<file path="src/rtl/fifo_pkg.sv">
// rtl/fifo_pkg.sv - shared OpCode encodings and sizing helper for sync_fifo_param
package fifo_pkg;

  localparam logic [1:0] OP_IDLE  = 2'b00;
  localparam logic [1:0] OP_WRITE = 2'b01;
  localparam logic [1:0] OP_READ  = 2'b10;
  localparam logic [1:0] OP_RDWR  = 2'b11;

  function automatic int ptr_width(input int depth);
    return $clog2(depth);
  endfunction

endpackage

</file>
<file path="src/rtl/fifo_mem.sv">
// rtl/fifo_mem.sv - simple dual-port storage, one write port and one registered read port
module fifo_mem
  import fifo_pkg::*;
#(
  parameter int DATA_WIDTH = 32,
  parameter int DEPTH      = 16,
  localparam int AW        = ptr_width(DEPTH)
) (
  input  logic                  Clk,
  input  logic                  Reset,
  input  logic                  wr_en,
  input  logic [AW-1:0]         wr_addr,
  input  logic [DATA_WIDTH-1:0] wr_data,
  input  logic                  rd_en,
  input  logic [AW-1:0]         rd_addr,
  output logic [DATA_WIDTH-1:0] rd_data
);

  logic [DATA_WIDTH-1:0] mem [DEPTH];

  // Array is deliberately left out of reset so it maps onto plain RAM.
  always_ff @(posedge Clk) begin
    if (wr_en) begin
      mem[wr_addr] <= wr_data;
    end
  end

  // Read-before-write: a same-address read+write (full FIFO) returns the old word.
  always_ff @(posedge Clk or posedge Reset) begin
    if (Reset) begin
      rd_data <= '0;
    end else if (rd_en) begin
      rd_data <= mem[rd_addr];
    end
  end

endmodule

</file>
<file path="src/rtl/sync_fifo_param.sv">
// rtl/sync_fifo_param.sv - parametrised circular-buffer FIFO with count and sticky error flags
// Optional almost-full/almost-empty thresholds: define SYNC_FIFO_ALMOST_FLAGS_EN.
module sync_fifo_param
  import fifo_pkg::*;
#(
  parameter int DATA_WIDTH = 32,
  parameter int DEPTH      = 16,
  parameter int AF_LEVEL   = DEPTH - 2,
  parameter int AE_LEVEL   = 2
) (
  input  logic                    Clk,
  input  logic                    Reset,
  input  logic [1:0]              OpCode,
  input  logic [DATA_WIDTH-1:0]   Din,
  input  logic                    ClearErr,
  output logic [DATA_WIDTH-1:0]   Dout,
  output logic                    DoutValid,
  output logic [$clog2(DEPTH):0]  Count,
  output logic                    FifoFull,
  output logic                    FifoEmpty,
  output logic                    AlmostFull,
  output logic                    AlmostEmpty,
  output logic                    Overflow,
  output logic                    Underflow
);

  localparam int AW = ptr_width(DEPTH);
  localparam int CW = AW + 1;

  if (DEPTH < 2 || (DEPTH & (DEPTH - 1)) != 0) begin : g_bad_depth
    $error("sync_fifo_param: DEPTH must be a power of 2 and at least 2");
  end
  if (AF_LEVEL < 0 || AF_LEVEL > DEPTH || AE_LEVEL < 0 || AE_LEVEL > DEPTH) begin : g_bad_levels
    $error("sync_fifo_param: AF_LEVEL/AE_LEVEL must lie within 0..DEPTH");
  end

  logic [AW-1:0] wr_ptr;
  logic [AW-1:0] rd_ptr;
  logic [CW-1:0] count_next;
  logic          wr_req;
  logic          rd_req;
  logic          wr_accept;
  logic          rd_accept;
  logic          ovf_set;
  logic          udf_set;

  always_comb begin
    wr_req = 1'b0;
    rd_req = 1'b0;
    case (OpCode)
      OP_IDLE:  ;
      OP_WRITE: wr_req = 1'b1;
      OP_READ:  rd_req = 1'b1;
      OP_RDWR: begin
        wr_req = 1'b1;
        rd_req = 1'b1;
      end
      default:  ;
    endcase
  end

  // A full FIFO still takes a write when the same edge frees a slot; an empty
  // FIFO never bypasses Din to the read side.
  assign rd_accept = rd_req && !FifoEmpty;
  assign wr_accept = wr_req && (!FifoFull || rd_accept);
  assign ovf_set   = wr_req && !wr_accept;
  assign udf_set   = rd_req && !rd_accept;

  always_comb begin
    count_next = Count;
    case ({wr_accept, rd_accept})
      2'b10:   count_next = Count + CW'(1);
      2'b01:   count_next = Count - CW'(1);
      default: ;
    endcase
  end

  always_ff @(posedge Clk or posedge Reset) begin
    if (Reset) begin
      wr_ptr    <= '0;
      rd_ptr    <= '0;
      Count     <= '0;
      FifoFull  <= 1'b0;
      FifoEmpty <= 1'b1;
      DoutValid <= 1'b0;
    end else begin
      if (wr_accept) begin
        wr_ptr <= wr_ptr + AW'(1);
      end
      if (rd_accept) begin
        rd_ptr <= rd_ptr + AW'(1);
      end
      Count     <= count_next;
      FifoFull  <= (count_next == CW'(DEPTH));
      FifoEmpty <= (count_next == '0);
      DoutValid <= rd_accept;
    end
  end

  // A new error in the same cycle as ClearErr leaves the flag set.
  always_ff @(posedge Clk or posedge Reset) begin
    if (Reset) begin
      Overflow  <= 1'b0;
      Underflow <= 1'b0;
    end else begin
      Overflow  <= ovf_set | (Overflow  & ~ClearErr);
      Underflow <= udf_set | (Underflow & ~ClearErr);
    end
  end

`ifdef SYNC_FIFO_ALMOST_FLAGS_EN
  always_ff @(posedge Clk or posedge Reset) begin
    if (Reset) begin
      AlmostFull  <= 1'b0;
      AlmostEmpty <= 1'b1;
    end else begin
      AlmostFull  <= (count_next >= CW'(AF_LEVEL));
      AlmostEmpty <= (count_next <= CW'(AE_LEVEL));
    end
  end
`else
  assign AlmostFull  = 1'b0;
  assign AlmostEmpty = 1'b0;
`endif

  fifo_mem #(
    .DATA_WIDTH (DATA_WIDTH),
    .DEPTH      (DEPTH)
  ) u_mem (
    .Clk     (Clk),
    .Reset   (Reset),
    .wr_en   (wr_accept),
    .wr_addr (wr_ptr),
    .wr_data (Din),
    .rd_en   (rd_accept),
    .rd_addr (rd_ptr),
    .rd_data (Dout)
  );

endmodule

</file>
<file path="config.mk">
export PLATFORM = asap7
export DESIGN_NAME = sync_fifo_param
export DESIGN_NICKNAME = d
export VERILOG_FILES = /design/src/rtl/fifo_pkg.sv /design/src/rtl/fifo_mem.sv /design/src/rtl/sync_fifo_param.sv
export SDC_FILE = /design/constraint.sdc
export NUM_CORES = 1
export LEC_CHECK = 0
export BUFFER_PORTS_ARGS = -buffer_cell BUFx2_ASAP7_75t_R
export CAP_MARGIN = 20
export CORE_MARGIN = 1.2
export CORE_UTILIZATION = 50
export CORNER = WC
export DETAILED_ROUTE_END_ITERATION = 8
export PLACE_DENSITY = 0.69
export RECOVER_POWER = 25
export SYNTH_ARGS = -nofsm -noshare
export SYNTH_HDL_FRONTEND = slang
export SYNTH_SLANG_ARGS = --single-unit
</file>
<file path="constraint.sdc">
# times in ps, capacitances in fF
create_clock -name Clk -period 895 [get_ports Clk]
set_input_delay 89.5 -clock Clk [delete_from_list [all_inputs] [get_ports Clk]]
set_output_delay 89.5 -clock Clk [all_outputs]
set_load 0.5 [all_outputs]
</file>
==> results of run 1 <==
-- worst max path at each step --
stage,startpoint,endpoint,cells after the start
global route,FifoEmpty,u_mem.mem[6][14],6
global placement,OpCode[1],u_mem.mem[9][5],8
CTS,FifoEmpty,u_mem.mem[9][13],7
detailed placement,OpCode[1],u_mem.mem[9][13],8
floorplan,FifoEmpty,FifoFull,10
finish,FifoEmpty,u_mem.mem[6][16],6
-- metal layers --
layer / GRT usage / wire (um) / share of wire / vias to the layer above
M1: - / - / - / 9247
M2: 0.254 / 3070 / 0.39 / 13500
M3: 0.226 / 3930 / 0.50 / 1275
M4: 0.0177 / 704 / 0.089 / 108
M5: 0.0170 / 180 / 0.023 / 0
M6: 0 / 0 / 0 / 0
M7: 0 / 0 / 0 / -
-- timing repair --
item / 4_1_cts / 5_1_grt
setup endpoints to repair: 0 / 0
hold endpoints to repair: 23 / 8
hold buffers: 8 / 4
-- flip-flops by register name, summed over array words and instances, names as in the netlist --
| signal | flops |
|---|---|
| Count | 5 |
| DoutValid | 1 |
| FifoEmpty | 1 |
| FifoFull | 1 |
| Overflow | 1 |
| Underflow | 1 |
| rd_ptr | 4 |
| u_mem.mem | 512 |
| u_mem.rd_data | 32 |
| wr_ptr | 4 |
-- synth_stat cells (4+ instances only) --
cell	n
AO32x1	21
AO21x1	582
AO21x2	28
BUFx3	36
INVx1	235
OAI21x1	13
NOR2x1	455
AND4x1	6
AO221x1	12
AND3x1	74
DFFHQNx1	512
OR3x1	22
AND2x2	97
BUFx6f	29
AOI22x1	32
OA211x2	192
BUFx4f	15
XNOR2x2	10
BUFx12f	4
OR4x1	32
NAND2x1	186
DFFASRHQNx1	50
BUFx2	168
-- critical path, stage by stage, from the launching register on --
cell	delay (ps)
DFFASRHQNx1	107
AO21x1	72
AND4x1	218
AND2x2	140
BUFx6f	89
NOR2x1	37
AO21x1	39
-- report_power, final --
| group | total (uW) | switching (uW) | internal, uW |
|---|---|---|---|
| registers | 1360 | 207 | 1150 |
| clock network | 437 | 198 | 238 |
| logic | 1320 | 611 | 707 |
-- stage by stage --
step	hold slack (ps)	utilization	worst slack, ps	instances	area (um2)
2_1_floorplan	94.0	-	416	2878	370
3_3_place_gp	96.2	0.504	214	2995	364
3_5_place_dp	96.1	0.504	199	2995	364
4_1_cts	0.884	0.523	201	3059	378
5_1_grt	0.0642	0.523	122	3063	379
6_report	8.05	0.523	138	3063	379
-- logic make-up after synthesis --
group,Yosys count
compound gates,886
simple gates,877
flops,562
buf+inv,490
xor+xnor,10
other cells,2
fa+ha+maj,1
-- cell type report --
type | count | area share
sequential | 562 | 0.444
multi-input combinational | 1774 | 0.440
clock buffer | 52 | 0.0343
timing repair buffer | 133 | 0.0279
inverter | 238 | 0.0279
tap | 248 | 0.0191
tie | 52 | 0.00601
clock inverter | 4 | 0.000770
==> metrics.md, run 1 <==
| Metric | Value |
|---|---|
| Status | complete, but fails checks |
| Failing checks | slew limit |
| Hold Path Class | input port to flip-flop |
| Worst IR drop on VDD | 0.00363 V |
| Fin. Hold Viols | 0 |
| Dominant combinational cell family by area after synthesis | compound AO/OA/AOI/OAI gates |
| CTS H-Tree Depth | 1 |
| Setup Crit Path Kind | flip-flop to flip-flop |
| Reg2Reg Depth | 6 |
| Via count | 24100 |
| Share of cells above drive strength 1 | 0.185 |
| Leakage power | 3.97 uW |
| Register area share after synthesis | 0.458 |
| Xor/xnor cell area share of the yosys netlist | 0.00436 |
| Area delta synth->final | 2.96% |
| # Max-Cap Violations | 0 |
| IO Pins | 81 |
| Starting Density | 0.508 |
| Post-route clock period utilization | 0.845 |
| Gr usage total | 0.106 |
| RSZ-0062 raised after global routing | false |
| Ranking of synthesized cells by area | DFFHQNx1 (41%), AO21x1 (14%), NOR2x1 (11%) |
| Multi-input gate area | 166 um2 |
| PortBufs | 78 |
| CP Max Fanout | 46 |
| Worst R2R Start | FifoEmpty |
| WP data required | 1025 ps |
| Gpl congestion | 0.564 |
| Post-Syn Instances | 2828 |
| Die Ht | 29.5 um |
| Avg Cell Area, Syn | 0.130 um2 |
| DRT Pass-1 Iters | 4 |
| Die ar. | 871 um2 |
| N_diodes | 0 |
| First-pass GRT wire length | 12000 um |
| Synth async-reset ratio | 0.0890 |
| Power Total | 3120 uW |
| Synth warn | 1 |
| Hold_sp | Din[1] |
| Top_reg_cell synth | DFFHQNx1 |
| Clock latency at the later pin of the worst-skew pair | 149 ps |
| Clock Pin Slew Worst Setup and Hold Paths | 25 ps |
| Iter 0 DRT Violations | 702 |
| Unique masters post-synth | 34 |
| Cell area after synthesis | 368 um2 |
| Root cell of the clock tree | BUFx8 |
| Hpwl dp | 4900 um |
| Largest net degree at the start of global routing | 103 |
| Adder-Cell Fraction of Synth Area | 0.000555 |
| Crit end category | flip-flop |
| Total wire length | 7880 um |
| Post-cts sizing count | 0 |
| Most frequent cells in the layout | AO21x1 (583), DFFHQNx1 (512), NOR2x1 (455) |
| Worst Clk Skew | 18.5 ps |
| TritonCTS clock tree | built |
| Crit path time final | 757 ps |
| Complex-gate fraction of the synthesized area | 0.237 |
| CTS max path bufs | 3 |
| FF-to-FF setup slack | 138 ps |
| Yosys top cell area share | 0.406 |
| Crit path arrival time | 887 ps |
| Yosys reg bits | 562 |
| Via density | 7.87 |
| CTS Sinks | 562 |
| DRC violations left | 0 |
| RR Endpoint | u_mem.mem[6][16] |
| Pwr dens | 8240 nW/um2 |
| Fmax | 1320 MHz |
| Worst Hold Depth | 2 |
| Simple-gate area share of the yosys netlist | 0.211 |
| Final nets | 2829 |
| Leading area contributor after synthesis | DFFHQNx1 |
| # setup viols final | 0 |
| Pins over their slew limit | 47 |
| WL per Instance | 2.57 um |
| Row cnt | 99 |
| Die width | 29.5 um |
| Core area | 723 um2 |
| Crit start category | flip-flop |
| Num CTS Buffers | 30 |
| Antenna Violating Nets Remaining | 0 |
| Vias in the first global route | 21800 |
| Fill cell count | 3562 |
| Max_slew headroom | -0.241 |
| Fin Setup TNS | 0 ps |
| Sequential Area | 168 um2 |
| Worst-margin pin slew | 397 ps |
| Post-CTS Setup Bufs | 0 |
| Grt ovf | 0 |
| Leading cell type in the layout, fill and taps excluded | AO21x1 |
| Worst Hold End | u_mem.mem[6][1] |
No activity file was read; power rests on OpenSTA's default activity.
==> inputs of run 2 (changes only) <==
--- a/config.mk
+++ b/config.mk
@@ -5,13 +5,14 @@
 export SDC_FILE = /design/constraint.sdc
 export NUM_CORES = 1
 export LEC_CHECK = 0
+export ABC_AREA = 1
 export BUFFER_PORTS_ARGS = -buffer_cell BUFx2_ASAP7_75t_R
 export CAP_MARGIN = 20
 export CORE_MARGIN = 1.2
 export CORE_UTILIZATION = 50
 export CORNER = WC
 export DETAILED_ROUTE_END_ITERATION = 8
-export PLACE_DENSITY = 0.69
+export PLACE_DENSITY = 0.68
 export RECOVER_POWER = 25
 export SYNTH_ARGS = -nofsm -noshare
 export SYNTH_HDL_FRONTEND = slang
==> constraint.sdc (replaced) <==
# times in ps, capacitances in fF
create_clock -name Clk -period 744 [get_ports Clk]
set_input_delay 74.4 -clock Clk [delete_from_list [all_inputs] [get_ports Clk]]
set_output_delay 74.4 -clock Clk [all_outputs]
set_load 0.5 [all_outputs]
==> metrics.md, run 2 <==
| Metric | Value |
|---|---|
| Power Total | 3780 uW |
| Post-route clock period utilization | 0.843 |
| CTS max path bufs | 3 |
| CTS Sinks | 562 |
| Synth async-reset ratio | 0.0890 |
| WL per Instance | 2.65 um |
| CP cell instances | NAND2x2, AO21x1, OR3x1, NOR2x1, BUFx5, NOR2x1, AO21x1 |
| TritonCTS clock tree | built |
| Hold_ws | 5.44 ps |
| Largest net degree at the start of global routing | 81 |
| Fill cell count | 3835 |
| # setup viols final | 0 |
| Grt ovf | 0 |
| Antenna Violating Nets Remaining | 0 |
| Most frequent cells in the layout | AO21x1 (563), DFFHQNx1 (512), NOR2x1 (412) |
| Worst Clk Skew | 17.2 ps |
| Failing checks | slew limit |
| Ranking of synthesized cells by area | DFFHQNx1 (39%), AO21x1 (13%), OAI21x1 (11%) |
| Crit end category | flip-flop |
| First-pass GRT wire length | 12600 um |
| Die Ht | 30.1 um |
| Iter 0 DRT Violations | 529 |
| Crit path time final | 627 ps |
| Vias in the first global route | 22500 |
| Synth cell count leaders | AO21x1 (562), DFFHQNx1 (512), NOR2x1 (405) |
| Leading cell type in the layout, fill and taps excluded | AO21x1 |
| Fin Setup TNS | 0 ps |
| Clock latency at the later pin of the worst-skew pair | 149 ps |
| Core area | 761 um2 |
| Max FFs per register | 512 |
| Share of cells above drive strength 1 | 0.114 |
| Row cnt | 102 |
| Sequential share of power | 0.448 |
| CTS H-Tree Depth | 1 |
| Via density | 7.92 |
| Crit path arrival time | 759 ps |
| Starting Density | 0.504 |
| Clk pwr share | 0.141 |
| Crit start category | flip-flop |
| Cell internal pwr | 2430 uW |
| Avg Cell Area, Syn | 0.134 um2 |
| DRT Pass-1 Iters | 4 |
| RSZ-0062 raised after global routing | false |
| Pins over their slew limit | 110 |
| Count leader, synth | AO21x1 |
| Num CTS Buffers | 31 |
| Worst IR drop on VDD | 0.00369 V |
| CP max stage delay | 141 ps |
| Area delta synth->final | 4.18% |
| PortBufs | 78 |
| Die width | 30.1 um |
| N_diodes | 0 |
| Leading area contributor after synthesis | DFFHQNx1 |
| Via count | 25100 |
| Sw frac | 0.357 |
| Reg with most FFs | u_mem.mem |
| Gpl congestion | 0.546 |
| Slowest cell on crit path | NOR2x1 |
| Leakage power | 4.21 uW |
| CP Max Fanout | 22 |
| Top_reg_cell synth | DFFHQNx1 |
| Fin. Hold Viols | 0 |
| Clock Pin Slew Worst Setup and Hold Paths | 26 ps |
| DRC violations left | 0 |
| Pwr dens | 9460 nW/um2 |
| Synth warn | 1 |
| Die ar. | 907 um2 |
| Max_slew headroom | -0.777 |
| Post-Syn Instances | 2862 |
| Status | complete, but fails checks |
| IO Pins | 81 |
| Yosys reg bits | 562 |
| Root cell of the clock tree | BUFx8 |
| Cell area after synthesis | 384 um2 |
| Comb power frac | 0.411 |
| Gr usage total | 0.109 |
| Yosys top cell area share | 0.389 |
| WP data required | 875 ps |
| Setup Crit Path Kind | flip-flop to flip-flop |
| Fmax | 1590 MHz |
| Largest regs | u_mem.mem: 512 flops, u_mem.rd_data: 32 flops, Count: 5 flops |
| Unique masters post-synth | 33 |
| Switching pwr | 1350 uW |
| Final nets | 2924 |
| Register area share after synthesis | 0.438 |
| Hpwl dp | 5140 um |
| Hold Path Class | input port to flip-flop |
| Total wire length | 8390 um |
| # Max-Cap Violations | 0 |
| Worst-margin pin slew | 569 ps |
-- run 2: per-layer routing --
metal | routed length [um] | track usage | vias up | share of wire
M4 | 792 | 0.0199 | 105 | 0.094
M1 | - | - | 9451 | -
M2 | 3330 | 0.268 | 14200 | 0.40
M5 | 129 | 0.0125 | 0 | 0.015
M3 | 4130 | 0.229 | 1302 | 0.49
M6 | 0 | 0 | 0 | 0
M7 | 0 | 0 | - | 0
-- run 2: through the flow --
stage / area (um2) / worst slack, ps / cells / util
6_report: 400 / 117 / 3166 / 0.525
5_1_grt: 400 / 98.2 / 3166 / 0.525
4_1_cts: 401 / 156 / 3166 / 0.526
3_5_place_dp: 385 / 164 / 3073 / 0.505
3_3_place_gp: 385 / 170 / 3073 / 0.505
2_1_floorplan: 386 / 267 / 2912 / -
-- run 2: worst paths after layout --
| path | start | end | slack, ps | depth (start not counted) |
|---|---|---|---|---|
| max in group asynchronous | Reset | u_mem.rd_data[27] | 317 | 5 |
| min in group asynchronous | Reset | Overflow | 142 | 4 |
| hold / removal | Din[2] | u_mem.mem[8][2] | 5 | 2 |
| setup / recovery | FifoEmpty | u_mem.mem[8][15] | 117 | 7 |
| hold reg to reg | u_mem.mem[4][26] | u_mem.mem[4][26] | 75 | 1 |
| setup reg to reg | FifoEmpty | u_mem.mem[8][15] | 117 | 7 |
-- run 2: power groups by stage --
stage	Sequential [uW]	Combinational (uW)	Clock [uW]
4_1_cts	1690	1560	537
3_5_place_dp	1720	1550	0
3_3_place_gp	1710	1530	0
6_report	1690	1560	534
2_1_floorplan	1670	1370	0
5_1_grt	1720	1640	557
-- run 2: cell type report --
type / count / area, um2 / area share
clock buffer: 47 / 12.5 / 0.0313
clock inverter: 10 / 1.15 / 0.00288
inverter: 126 / 5.70 / 0.0142
multi-input combinational: 1926 / 187 / 0.467
sequential: 562 / 168 / 0.421
tap: 256 / 7.46 / 0.0187
tie: 52 / 2.27 / 0.00568
timing repair buffer: 187 / 15.8 / 0.0395
-- run 2: timing repair --
item                                   in CTS  in global routing
setup buffers                               0                  0
resized for setup                           0                  0
hold buffers                               36                  0
endpoints found under the hold margin     259                  0
-- run 2: cell families (layout without fill, tap and decap cells) --
| family | count (synthesis) | count (layout) | synth area share |
|---|---|---|---|
| AO/OA/AOI/OAI | 1112 | 1112 | 0.297 |
| other | 2 | 52 | 0.000228 |
| XOR/XNOR | 9 | 9 | 0.00376 |
| adder cells (fa/ha/maj) | 1 | 1 | 0.000531 |
| flip-flops | 562 | 562 | 0.438 |
| buffers and inverters | 372 | 370 | 0.0738 |
| AND/OR/NAND/NOR | 804 | 804 | 0.187 |
-- run 2: critical path: cells and delay by family (launching register included) --
| family | cells | cell delay, ps |
|---|---|---|
| and+or+nand+nor | 4 | 273 |
| DFF | 1 | 113 |
| buffers and inverters | 1 | 111 |
| AOI/OAI and AO/OA | 2 | 97 |
==> inputs of run 3 (changes only) <==
--- a/config.mk
+++ b/config.mk
@@ -12,7 +12,7 @@
 export CORE_UTILIZATION = 50
 export CORNER = WC
 export DETAILED_ROUTE_END_ITERATION = 8
-export PLACE_DENSITY = 0.68
+export PLACE_DENSITY = 0.71
 export RECOVER_POWER = 25
 export SYNTH_ARGS = -nofsm -noshare
 export SYNTH_HDL_FRONTEND = slang
==> constraint.sdc (replaced) <==
# times in ps, capacitances in fF
create_clock -name Clk -period 550 [get_ports Clk]
set_input_delay 55 -clock Clk [delete_from_list [all_inputs] [get_ports Clk]]
set_output_delay 55 -clock Clk [all_outputs]
set_load 0.5 [all_outputs]
==> metrics.md, run 3 (synthesis gave the netlist of run 2 again) <==
| Metric | Value |
|---|---|
| Crit path time final | 537 ps |
| Gr usage total | 0.106 |
| WL per Instance | 2.53 um |
| Crit start category | flip-flop |
| RR Endpoint | u_mem.mem[8][5] |
| Pins over their slew limit | 86 |
| CP max stage delay | 120 ps |
| Worst R2R Start | FifoEmpty |
| DRT Pass-1 Iters | 4 |
| Iter 0 DRT Violations | 410 |
| Hpwl dp | 5060 um |
| Root cell of the clock tree | BUFx8 |
| Die width | 30.1 um |
| Hold_sp | Din[24] |
| Grt ovf | 0 |
| Starting Density | 0.504 |
| Fmax | 1860 MHz |
| Worst IR drop on VDD | 0.00477 V |
| Detail Route M3 WL | 4020 um |
| Die Ht | 30.1 um |
| DRC violations left | 0 |
| Routed M2 length | 3100 um |
| Sequential share of power | 0.446 |
| Core area | 761 um2 |
| Fin Setup TNS | 0 ps |
| Worst-margin pin slew | 707 ps |
| Largest regs | u_mem.mem: 512 flops, u_mem.rd_data: 32 flops, Count: 5 flops |
| Hold Path Class | input port to flip-flop |
| CTS H-Tree Depth | 1 |
| Sw frac | 0.355 |
| Die ar. | 907 um2 |
| Final worst setup slack | 12.8 ps |
| WP data required | 677 ps |
| Largest net degree at the start of global routing | 59 |
| Post-route clock period utilization | 0.977 |
| Share of cells above drive strength 1 | 0.124 |
| # setup viols final | 0 |
| Clock Pin Slew Worst Setup and Hold Paths | 25 ps |
| Worst Clk Skew | 19.7 ps |
| Comb power frac | 0.412 |
| Fill cell count | 3720 |
| Leakage power | 4.25 uW |
| TritonCTS clock tree | built |
| Clk pwr share | 0.142 |
| # Max-Cap Violations | 1 |
| FF-to-FF setup slack | 13 ps |
| IO Pins | 81 |
| First-pass GRT wire length | 12400 um |
| Total wire length | 8070 um |
| CP Max Fanout | 20 |
| Top layer in use | M5 |
| Leading cell type in the layout, fill and taps excluded | AO21x1 |
| Routed wl M4 | 796 um |
| Final nets | 2949 |
| PortBufs | 78 |
| Post-cts sizing count | 0 |
| Hold-fix buffers, CTS | 54 |
| Cell mode on critical path | NOR2x1 |
| Cell internal pwr | 3300 uW |
| Clock latency at the later pin of the worst-skew pair | 153 ps |
| Worst Hold End | u_mem.mem[15][24] |
| Max_slew headroom | -1.21 |
| Fin. Hold Viols | 0 |
| Max FFs per register | 512 |
| Reg with most FFs | u_mem.mem |
| CTS Sinks | 562 |
| Gpl congestion | 0.569 |
| Status | complete, but fails checks |
| Via count | 25200 |
| Worst Hold Depth | 3 |
| Slowest cell on crit path | DFFASRHQNx1 |
| Antenna Violating Nets Remaining | 0 |
| Most frequent cells in the layout | AO21x1 (562), DFFHQNx1 (512), NOR2x1 (406) |
| Reg2Reg Depth | 7 |
| Crit path arrival time | 664 ps |
| Vias in the first global route | 22700 |
| Post-CTS Setup Bufs | 0 |
| N_diodes | 0 |
| Setup WS pre-CTS | 30.0 ps |
| CTS max path bufs | 3 |
| Setup Crit Path Kind | flip-flop to flip-flop |
| RSZ-0062 raised after global routing | false |
| Num CTS Buffers | 31 |
| Switching pwr | 1820 uW |
| CP cell instances | NAND2x2, AO21x2, OR3x1, NOR2x1, BUFx5, NOR2x1, AO21x1 |
| Via density | 7.91 |
| Area delta synth->final | 4.90% |
| Failing checks | capacitance limit, slew limit |
| Crit end category | flip-flop |
| Row cnt | 102 |
| Pwr dens | 12700 nW/um2 |
==> run 3: through the flow <==
step	instances	power, uW	utilization	cell area, um2	hold slack (ps)
after detailed placement	3079	4410	0.506	385	75.7
after global routing	3192	5290	0.529	403	0.767
after global placement	3079	4380	0.506	385	74.9
after CTS	3191	5120	0.529	403	0.582
after floorplan	2912	4120	-	386	66.4
final	3192	5120	0.529	403	5.09
==> run 3: area by class of cell <==
class	count	area (um2)	share of cell area
timing repair buffer	212	18.1	0.0449
clock inverter	7	0.919	0.00228
multi-input combinational	1926	187	0.465
tie	52	2.27	0.00565
tap	256	7.46	0.0185
clock buffer	51	12.9	0.0320
sequential	562	168	0.418
inverter	126	5.69	0.0141
==> run 3: critical path: cells and delay by family (launching register included) <==
| kind | cells | cell delay (ps) |
|---|---|---|
| flip-flops | 1 | 120 |
| AND/OR/NAND/NOR | 4 | 215 |
| buffers and inverters | 1 | 80 |
| AO/OA/AOI/OAI | 2 | 83 |
==> run 3: worst max path at each step <==
| stage | from | end | slack (ps) | cells after the start |
|---|---|---|---|---|
| final | FifoEmpty | u_mem.mem[8][5] | 13 | 7 |
| after global routing | FifoEmpty | u_mem.mem[8][4] | 4 | 7 |
| after CTS | FifoEmpty | FifoEmpty | 27 | 10 |
| after detailed placement | FifoEmpty | FifoFull | 30 | 9 |
| after global placement | FifoEmpty | FifoEmpty | 30 | 10 |
| after floorplan | FifoEmpty | u_mem.mem[7][21] | 73 | 9 |
==> run 3: layer usage <==
layer,GRT usage,vias up
M6,0,0
M1,-,9502
M2,0.258,14200
M4,0.0163,141
M5,0.0145,0
M3,0.224,1447
M7,0,-
==> run 3: power groups by stage <==
stage / registers [uW] / logic, uW / clock network, uW
2_1_floorplan: 2260 / 1860 / 0
6_report: 2290 / 2110 / 725
3_3_place_gp: 2310 / 2070 / 0
5_1_grt: 2320 / 2220 / 754
3_5_place_dp: 2320 / 2090 / 0
4_1_cts: 2290 / 2110 / 728
